==> src/rtl/pixel_write_buffer.sv <==
// Pixel write buffer: clips and queues incoming coordinates, issues linear framebuffer
// writes under back-pressure, and runs a drain-then-sweep screen clear on request.
module pixel_write_buffer #(
    parameter int unsigned DEPTH  = 16,
    parameter int unsigned WIDTH  = 640,
    parameter int unsigned HEIGHT = 480,
    parameter int unsigned ADDR_W = 19
) (
    input  logic                         clk,
    input  logic                         reset,
    input  logic                         pix_valid,
    output logic                         pix_ready,
    input  logic [9:0]                   pix_x,
    input  logic [8:0]                   pix_y,
    input  logic                         pix_color,
    input  logic                         clear_req,
    output logic                         clear_busy,
    input  logic                         fb_ready,
    output logic                         fb_we,
    output logic [ADDR_W-1:0]            fb_addr,
    output logic                         fb_data,
    output logic [15:0]                  drop_count,
    output logic [$clog2(DEPTH+1)-1:0]   fifo_level
);

    localparam int unsigned       PTR_W     = $clog2(DEPTH);
    localparam int unsigned       LVL_W     = $clog2(DEPTH + 1);
    localparam logic [ADDR_W-1:0] LAST_ADDR = ADDR_W'(WIDTH * HEIGHT - 1);
    localparam logic [ADDR_W:0]   CLR_END   = (ADDR_W + 1)'(WIDTH * HEIGHT);

    typedef enum logic [1:0] {RUN, DRAIN, CLEAR} state_t;

    typedef struct packed {
        logic              color;
        logic [ADDR_W-1:0] addr;
    } entry_t;

    state_t            state, state_next;
    entry_t            mem [DEPTH];
    entry_t            head;
    logic [PTR_W-1:0]  wr_ptr, rd_ptr;
    logic [LVL_W-1:0]  count;
    logic [ADDR_W:0]   clr_cnt;
    logic [ADDR_W-1:0] pix_addr;
    logic              fifo_full, fifo_empty, in_range, accept, push, pop;
    logic              out_free, clear_issue, clear_done;

    assign fifo_full   = (count == LVL_W'(DEPTH));
    assign fifo_empty  = (count == '0);
    assign pix_ready   = !fifo_full && (state == RUN);
    assign clear_busy  = (state != RUN);
    assign fifo_level  = count;

    assign in_range    = (32'(pix_x) < WIDTH) && (32'(pix_y) < HEIGHT);
    assign accept      = pix_valid && pix_ready;
    assign push        = accept && in_range;
    assign pix_addr    = ADDR_W'(pix_y) * ADDR_W'(WIDTH) + ADDR_W'(pix_x);

    // The output register may take a new word when it is idle or retiring its current one.
    assign out_free    = !fb_we || fb_ready;
    assign pop         = out_free && !fifo_empty && (state != CLEAR);
    assign clear_issue = out_free && (state == CLEAR) && (clr_cnt < CLR_END);
    assign clear_done  = (state == CLEAR) && fb_we && fb_ready && (fb_addr == LAST_ADDR);
    assign head        = mem[rd_ptr];

    // NOTE: the storage array carries no reset; only pointers and count define validity.
    always_ff @(posedge clk) begin
        if (push) mem[wr_ptr] <= '{color: pix_color, addr: pix_addr};
    end

    // NOTE: all clocked state uses non-blocking assignments so every register sees pre-edge values.
    always_ff @(posedge clk or posedge reset) begin
        if (reset) begin
            wr_ptr <= '0;
            rd_ptr <= '0;
            count  <= '0;
        end else begin
            if (push) wr_ptr <= wr_ptr + PTR_W'(1);
            if (pop)  rd_ptr <= rd_ptr + PTR_W'(1);
            case ({push, pop})
                2'b10:   count <= count + LVL_W'(1);
                2'b01:   count <= count - LVL_W'(1);
                default: count <= count;
            endcase
        end
    end

    always_ff @(posedge clk or posedge reset) begin
        if (reset) begin
            drop_count <= '0;
        end else if (accept && !in_range && drop_count != 16'hFFFF) begin
            drop_count <= drop_count + 16'd1;
        end
    end

    always_ff @(posedge clk or posedge reset) begin
        if (reset) state <= RUN;
        else       state <= state_next;
    end

    // NOTE: next-state gets its default before the case, so no path leaves it unassigned (no latch).
    always_comb begin
        state_next = state;
        case (state)
            RUN:     if (clear_req) state_next = DRAIN;
            DRAIN:   if (fifo_empty && out_free) state_next = CLEAR;
            CLEAR:   if (clear_done) state_next = RUN;
            default: state_next = RUN;
        endcase
    end

    // Sweep counter holds the next address to issue; it restarts whenever the sweep is inactive.
    always_ff @(posedge clk or posedge reset) begin
        if (reset)                clr_cnt <= '0;
        else if (state != CLEAR)  clr_cnt <= '0;
        else if (clear_issue)     clr_cnt <= clr_cnt + (ADDR_W + 1)'(1);
    end

    always_ff @(posedge clk or posedge reset) begin
        if (reset) begin
            fb_we   <= 1'b0;
            fb_addr <= '0;
            fb_data <= 1'b0;
        end else if (pop) begin
            fb_we   <= 1'b1;
            fb_addr <= head.addr;
            fb_data <= head.color;
        end else if (clear_issue) begin
            fb_we   <= 1'b1;
            fb_addr <= clr_cnt[ADDR_W-1:0];
            fb_data <= 1'b0;
        end else if (out_free) begin
            fb_we   <= 1'b0;
        end
    end

endmodule

==> config.mk <==
export PLATFORM = ihp-sg13g2
export DESIGN_NAME = pixel_write_buffer
export DESIGN_NICKNAME = d
export VERILOG_FILES = /design/src/rtl/pixel_write_buffer.sv
export SDC_FILE = /design/constraint.sdc
export NUM_CORES = 1
export LEC_CHECK = 0
export ABC_AREA = 1
export BUFFER_PORTS_ARGS = -buffer_cell sg13g2_buf_2
export CORE_MARGIN = 22
export CORE_UTILIZATION = 42
export CTS_BUF_LIST = sg13g2_buf_16
export DETAILED_ROUTE_END_ITERATION = 7
export HOLD_SLACK_MARGIN = 0.03
export PLACE_DENSITY = 0.56
export RECOVER_POWER = 50
export SLEW_MARGIN = 5
export SYNTH_ARGS = -nofsm -noshare
export SYNTH_HDL_FRONTEND = slang
export SYNTH_SLANG_ARGS = --single-unit
==> constraint.sdc <==
create_clock -name clk -period 4.8 [get_ports clk]
set_input_delay 0.48 -clock clk [delete_from_list [all_inputs] [get_ports clk]]
set_output_delay 0.48 -clock clk [all_outputs]
set_load 0.005 [all_outputs]
==> results of run 1 <==
==> through the flow <==
step / std cells / total power (uW) / utilization
6_report: 2686 / 12700 / 0.497
2_1_floorplan: 2511 / 8630 / -
4_1_cts: 2686 / 12800 / 0.498
3_3_place_gp: 2621 / 9720 / 0.462
3_5_place_dp: 2621 / 9780 / 0.462
5_1_grt: 2686 / 13300 / 0.497
==> power by group <==
group          internal [uW]  switching, uW
registers               6170            440
clock network           1970           1010
logic                   1140           1960
total                   9270           3410
==> sequential cells by signal, summed over array words and instances, names as in the netlist <==
name and count:
mem 320, clr_cnt 20, fb_addr 19, drop_count 16
fifo_level 5, rd_ptr 4, wr_ptr 4, state 2
fb_data 1, fb_we 1
==> Yosys cell counts (all sizes together) <==
cell | n | area [um2]
nand4 | 8 | 87.1
nor2 | 318 | 2330
nand2 | 193 | 1430
tiehi | 1 | 7.26
o21ai | 109 | 989
nor3 | 36 | 341
nand2b | 134 | 1220
nor2b | 33 | 307
nand3b | 1 | 12.7
xor2 | 12 | 174
a21o | 3 | 38.1
xnor2 | 36 | 523
buf | 183 | 1640
a221oi | 6 | 87.1
or2 | 1 | 9.07
nand3 | 217 | 1970
nor4 | 3 | 32.7
dfrbpq | 392 | 19200
inv | 116 | 633
a21oi | 346 | 3160
a22oi | 39 | 423
and3 | 1 | 12.7
and2 | 4 | 38.1
==> metal layers <==
metal / part of all wire / vias up / GRT usage
Metal3: 0.48 / 210 / 0.155
Metal4: 0.020 / 0 / 0.000384
Metal5: 0 / - / 0
Metal1: - / 8222 / -
Metal2: 0.50 / 7327 / 0.207
==> layout by cell type, fill, tap and decap left out <==
| master | instances |
|---|---|
| dfrbpq_1 | 392 |
| a21oi_1 | 344 |
| tiehi | 320 |
| nor2_1 | 316 |
| buf_1 | 271 |
| nand3_1 | 217 |
| nand2_1 | 186 |
| nand2b_1 | 133 |
| inv_1 | 115 |
| o21ai_1 | 109 |
| buf_16 | 65 |
| a22oi_1 | 39 |
| nor3_1 | 36 |
| xnor2_1 | 36 |
| nor2b_1 | 33 |
| buf_2 | 22 |
| xor2_1 | 12 |
| nand4_1 | 8 |
| nand2_2 | 7 |
| a221oi_1 | 6 |
| and2_1 | 4 |
| a21o_1 | 3 |
| nor4_1 | 3 |
| nor2_2 | 2 |
| a21oi_2 | 2 |
| nand2b_2 | 1 |
| or2_1 | 1 |
| and3_1 | 1 |
| nand3b_1 | 1 |
| inv_2 | 1 |
==> worst max-delay path by stage <==
stage	depth (start not counted)	end
after detailed placement	12	mem[12][9]
after floorplan	1	clr_cnt[0]
after global routing	16	mem[13][17]
after CTS	12	fb_addr[10]
final	12	mem[12][11]
after global placement	12	mem[12][6]
==> kinds of logic after synthesis <==
group / after synthesis
simple gates: 949
compound gates: 503
flops: 392
buf+inv: 299
xor+xnor: 48
other cells: 1
==> cell type report <==
type / instances / area [um2]
fillers: 4817 / 41000
flip-flops and latches: 392 / 19200
multi-input cells: 1500 / 13100
clock buffers: 65 / 2950
tie cells: 320 / 2320
repair buffers: 293 / 2170
inverters: 116 / 633
==> run metrics, run 1 <==
Worst-Margin Slew 0.500 ns; GRT Total Usage 0.0895; max-fanout violation count 0; unrepaired setup endpoints after global routing false; row cnt 75; Static Leakage 2.74 uW; total gr overflow 0; min Tclk post-route 2.44 ns; WL Metal4 1.51 mm; Metal2 WL 38.0 mm; Post-DP Area 37600 um2; XOR/XNOR Fraction of Synth Area 0.0201; worst hold path depth 1; final critical-path setup slack 2.36 ns; core footprint 81400 um2; Max-Cap Viols 0; Slowest-stage cell, CP nor2b_1; slowest stage delay, CP 0.31 ns; max-slew violations 0; main combinational cell family by area after synthesis simple AND/OR/NAND/NOR gates; well tap count 0; pin count of the biggest net entering global routing 9; Residual DRC 0; post-synthesis compound-gate area fraction 0.135; Clock Path Buffers 3; clk sinks 392; Post-Syn Instances 2192; gpl congestion 0.484; final hold violations 0; most frequent CP cell buf_1; Inserted Diodes 0; Crit Path Class primary input to flip-flop; relative slew slack 0.801; number of global-route vias before repair 16300; Setup Fix Bufs, Post-CTS 0; post-synthesis area per instance 15.8 um2; Buf/Inv on CP 4; flop2flop setup slack 2.47 ns; fin crit share 0.508; Final Cell Area 40400 um2; Metal3 WL 36.3 mm; initial core utilization 0.426; Setup crit start pix_x[8]; post-synthesis sequential area ratio 0.554; Clock transition at path regs 0.02 ns; Distinct cells, synth 35; Initial DRC Count 678; skew final 0.00923 ns; largest fanout on the critical path 8; status finished, final reports clean; CTS resizes 0; Yosys warning count 1; Max VDD drop 0.00644 V; mux share of post-synthesis cell area 0; Die X 331 um; Place WS 2.05 ns; setup TNS 0 ns; I/O pin cnt 69; CTS tree done; simple-gate share of the synthesized area 0.225; worst path arrival time 2.60 ns; Register-to-Register Path Depth 12; CTS Root Cell buf_16; reg2reg end fb_addr[10]; Port Buffers 68; routed vias 15800; first-pass GRT wire length 116 mm; PwrDens 314 nW/um2; share of cells above drive strength 1 0.0372; Seq cells post-synth 392; initial antenna violation count 0; drt wl/cell 28.2 um; post-cts hold buffer count 0; WHS 0.279 ns; nets@finish 2706; H-Tree Depth 3; min-delay src clr_cnt[19]; Skew-Pair Late Insertion Delay 0.29 ns; number of vias per cell 5.87; Syn-to-layout area delta 16.5%; worst reg2reg startpoint rd_ptr[0]; fmax 410 MHz; final setup fails 0; DRT Wirelength 75.7 mm; Hold EP clr_cnt[19]; Critical Path Source Type primary input; 1st-pass router iterations 4; Worst EP required 4.96 ns; HP Class flip-flop to flip-flop; die height 331 um; die area 110000 um2; DRT antenna net count 0; HPWL after DPL 58.4 mm; Worst setup EP type flip-flop; Cell Chain, Critical Path buf_1, o21ai_1, o21ai_1, or2_1, nor2_1, nand2_1, nor2b_1, buf_1, buf_1, buf_1, nor2_1, a21oi_1; critical path's top delay family simple AND/OR/NAND/NOR gates; cell area after synthesis 34700 um2; Num CTS Buffers 58
(Power assumes the default switching activity.)
==> run 2: changes to the inputs <==
PLACE_DENSITY = 0.58   (was 0.56)
clock period = 2.2 ns   (was 4.8 ns; I/O delays follow)
==> run metrics, run 2 (synthesized netlist as in run 1, its figures left out) <==
die area 110000 um2; core footprint 81400 um2; clock share of power 0.232; Static Leakage 2.71 uW; max-fanout violation count 0; status finished, final reports clean; most frequent cells in the layout dfrbpq_1 (392), a21oi_1 (344), tiehi (320), nor2_1 (314), buf_1 (239); Comb power frac 0.254; Worst-Margin Slew 0.427 ns; row cnt 75; Biggest register mem; Inserted Diodes 0; HPWL after DPL 56.4 mm; die height 331 um; final setup fails 0; switching power of the nets 7430 uW; worst reg2reg startpoint rd_ptr[0]; min Tclk post-route 1.95 ns; Initial DRC Count 672; skew final 0.00749 ns; 1st-pass router iterations 5; setup TNS 0 ns; Max VDD drop 0.0113 V; gpl congestion 0.483; drt wl/cell 26.9 um; clk sinks 392; total gr overflow 0; DRT antenna net count 0; Worst EP required 2.37 ns; Clock transition at path regs 0.02 ns; well tap count 0; switch share 0.265; Die X 331 um; GRT Total Usage 0.0877; CTS Root Cell buf_16; Largest register FFs 320; nets@finish 2768; H-Tree Depth 3; Metal2 WL 38.1 mm; DRT Wirelength 73.9 mm; Num CTS Buffers 58; fmax 513 MHz; routed vias 15800; initial antenna violation count 0; pin count of the biggest net entering global routing 9; WL Metal4 1.34 mm; Max-Cap Viols 0; min-delay src clear_req; share of cells above drive strength 1 0.0739; most common cell after layout, fill and taps aside dfrbpq_1; Crit Path Class flip-flop to flip-flop; CTS tree done; PwrDens 671 nW/um2; first-pass GRT wire length 114 mm; I/O pin cnt 69; number of global-route vias before repair 16600; Pwr Total 28000 uW; worst path arrival time 2.12 ns; Metal3 WL 34.4 mm; unrepaired setup endpoints after global routing false; largest fanout on the critical path 8; Skew-Pair Late Insertion Delay 0.29 ns; HP Class primary input to flip-flop; initial core utilization 0.426; number of vias per cell 5.77; Port Buffers 68; Setup crit start rd_ptr[0]; Pint 20600 uW; Largest regs mem: 320 flops, clr_cnt: 20 flops, fb_addr: 19 flops; Residual DRC 0; fin crit share 0.886; Clock Path Buffers 3; Seq pwr share 0.514; relative slew slack 0.830; final hold violations 0; Syn-to-layout area delta 20.3%; max-slew violations 0; Worst setup EP type flip-flop; post-cts hold buffer count 0; Critical Path Source Type flip-flop
==> run 2: changes by cell type in the layout (fill, tap and decap cells not counted), sizes merged <==
| cell | change |
|---|---|
| buf | +62 |
==> run 2: area by class of cell <==
cell class | count | area (um2)
flip-flops and latches | 392 | 19200
tie cells | 320 | 2320
fillers | 4684 | 39700
clock buffers | 65 | 2950
repair buffers | 355 | 3430
multi-input cells | 1500 | 13200
inverters | 116 | 633
==> run 2: what timing repair did <==
item | 4_1_cts | 5_1_grt
setup buffers | 0 | 0
endpoints found under the setup margin | 0 | 5
gates resized for setup | 0 | 1
==> run 2: worst max-delay path, stage by stage, from the launching register on <==
cell and delay, ns:
dfrbpq_1 0.27, buf_1 0.19, nor2_1 0.13, buf_2 0.15
buf_1 0.18, buf_1 0.25, a22oi_1 0.12, a21oi_1 0.10
nor3_1 0.06, nor3_1 0.25, a21o_1 0.13
==> run 2: worst paths after layout <==
path / cells after the start / slack [ns] / to
worst min register to register: 1 / 0.28 / clr_cnt[19]
worst min-delay path: 2 / 0.13 / state[0]
min in group asynchronous: 3 / 0.49 / wr_ptr[1]
max in group asynchronous: 4 / 1.22 / clr_cnt[13]
worst max-delay path: 10 / 0.25 / fb_data
worst max register to register: 10 / 0.25 / fb_data
==> run 2: metrics by stage <==
step	std cells	utilization	instance area [um2]	hold WS [ns]	setup WS, ns
final	2748	0.513	41700	0.132	0.252
after global routing	2748	0.513	41700	0.0758	0.0666
after detailed placement	2683	0.480	39000	0.272	0.108
after CTS	2748	0.516	42000	0.0833	0.112
after floorplan	2511	-	37000	0.258	0.518
after global placement	2683	0.480	39000	0.269	0.118
==> run 2: power groups by stage <==
stage / registers (uW) / logic, uW / clock network, uW
after floorplan: 14100 / 4680 / 0
after global placement: 14400 / 7110 / 0
after detailed placement: 14500 / 7220 / 0
after CTS: 14400 / 7260 / 6520
after global routing: 14600 / 8060 / 6780
final: 14400 / 7110 / 6490
==> run 2: routing by layer <==
metal	global-route usage	vias up	share of wire
Metal5	0	-	0
Metal3	0.149	219	0.47
Metal2	0.207	7264	0.52
Metal1	-	8360	-
Metal4	0.000423	0	0.018
==> run 3: changes to the inputs <==
ABC_AREA = default   (was 1)
==> run metrics, run 3 <==
post-synth top area cell dfrbpq_1; mux share of post-synthesis cell area 0.224; routed vias 12000; flop2flop setup slack 0.23 ns; simple-gate share of the synthesized area 0.0864; Metal3 WL 29.6 mm; post-synth top area share 0.547; Seq cells post-synth 392; Worst EP required 2.36 ns; worst path arrival time 2.13 ns; most frequent cells in the layout dfrbpq_1 (392), tiehi (320), mux2_1 (259), buf_1 (207), nor2_1 (119); Skew-Pair Late Insertion Delay 0.28 ns; post-cts hold buffer count 0; HP Class primary input to flip-flop; Clock Path Buffers 3; Yosys warning count 1; unrepaired setup endpoints after global routing false; initial antenna violation count 0; Setup crit start fifo_level[0]; number of vias per cell 5.92; cell area after synthesis 35100 um2; top-count cell post-synth dfrbpq_1; min-delay src clear_req; Die X 333 um; Critical Path Source Type flip-flop; Worst setup endpoint mem[3][1]; CTS Root Cell buf_16; initial core utilization 0.423; final setup fails 0; final critical-path setup slack 0.227 ns; DRT Wirelength 61.5 mm; Num CTS Buffers 58; relative slew slack 0.832; first-pass GRT wire length 95.0 mm; pin count of the biggest net entering global routing 9; CTS resizes 0; Post-Syn Instances 1554; Worst setup EP type flip-flop; Initial DRC Count 479; Metal2 WL 31.3 mm; main combinational cell family by area after synthesis multiplexers; Register-to-Register Path Depth 9; WL Metal4 594 um; max-slew violations 0; Inserted Diodes 0; most common cell after layout, fill and taps aside dfrbpq_1; post-synthesis sequential area ratio 0.547; Port Buffers 68; I/O pin cnt 69; slowest stage delay, CP 0.27 ns; DRT antenna net count 0; skew final 0.00806 ns; XOR/XNOR Fraction of Synth Area 0.0277; clk sinks 392; 1st-pass router iterations 4; Post-synth top cells dfrbpq_1 (392), mux2_1 (259), nor2_1 (119); core footprint 83000 um2; H-Tree Depth 3; status finished, final reports clean; Static Leakage 2.90 uW; gpl congestion 0.507; Residual DRC 0; total gr overflow 0; die height 333 um; CTS tree done; Place WS -0.0861 ns; number of global-route vias before repair 13200; Worst-Margin Slew 0.420 ns; post-synthesis compound-gate area fraction 0.0530; PwrDens 555 nW/um2; die area 111000 um2; Biggest register mem; uppermost layer routed Metal4; Crit Path Class flip-flop to flip-flop; post-synthesis area per instance 22.6 um2; Setup Fix Bufs, Post-CTS 0; Largest regs mem: 320 flops, clr_cnt: 20 flops, fb_addr: 19 flops; GRT Total Usage 0.0725; nets@finish 2049; Clock transition at path regs 0.02 ns; dominant synthesized flop cell dfrbpq_1; Syn-to-layout area delta 15.4%; Largest register FFs 320; worst reg2reg startpoint fifo_level[0]; fin crit share 0.897; Max-Cap Viols 0; drt wl/cell 30.3 um; Pwr Total 22500 uW; row cnt 76; Util after Layout 0.489; min Tclk post-route 1.97 ns; HPWL after DPL 46.6 mm; well tap count 0; Distinct cells, synth 36; fmax 507 MHz; Slowest-stage cell, CP nor4_1; Max VDD drop 0.0152 V; Cell Chain, Critical Path nor4_1, a21oi_1, nand2_1, nor2_1, and3_1, nand2_1, buf_1, buf_1, mux2_1; largest fanout on the critical path 8; reg2reg end mem[3][1]; share of cells above drive strength 1 0.0744; max-fanout violation count 0; final hold violations 0; Area contributors post-synth dfrbpq_1 (55%), mux2_1 (13%), mux4_1 (9.0%)
==> run 3: power breakdown <==
| part | switching [uW] | internal, uW |
|---|---|---|
| Clock | 2130 | 4290 |
| Sequential | 461 | 11100 |
| Combinational | 1870 | 2670 |
| Total | 4470 | 18000 |
==> run 3: worst min-delay path by stage <==
stage	cells after the start	end
detailed placement	1	clr_cnt[19]
floorplan	1	state[0]
finish	3	state[0]
global placement	1	clr_cnt[19]
CTS	3	state[0]
global route	3	state[0]
==> run 3: worst max-delay path, delay by kind of cell (launching register included) <==
| kind | cells | cell delay [ns] |
|---|---|---|
| compound gates | 1 | 0.15 |
| buf+inv | 2 | 0.49 |
| flops | 1 | 0.24 |
| mux | 1 | 0.20 |
| simple gates | 5 | 0.76 |
==> run 3: cell type report <==
cell class,instances,area [um2]
Tie cell,320,2320
Inverter,15,81.6
Multi-Input combinational cell,958,13700
Timing Repair Buffer,279,2280
Sequential cell,392,19200
Fill cell,4554,42500
Clock buffer,65,2950
==> run 3: kinds of logic (layout without fill, tap and decap cells) <==
kind of cell	after synthesis	after routing
muxes	342	342
buffers and inverters	203	359
and+or+nand+nor	354	354
AOI/OAI and AO/OA	195	195
DFF	392	392
xor gates and xnor gates	67	67
other	1	320
==> run 3: metrics by stage <==
stage / hold slack [ns] / instances / TNS [ns] / cell area, um2
floorplan: 0.254 / 1873 / 0 / 37400
global placement: 0.265 / 1964 / -0.311 / 37800
detailed placement: 0.269 / 1964 / -1.97 / 37800
CTS: 0.0784 / 2029 / 0 / 40700
global route: 0.0912 / 2029 / 0 / 40600
finish: 0.140 / 2029 / 0 / 40600
==> run 3: metal layers <==
layer,vias up,track usage
Metal1,6464,-
Metal2,5467,0.167
Metal3,76,0.126
Metal4,0,0.000153
Metal5,-,0
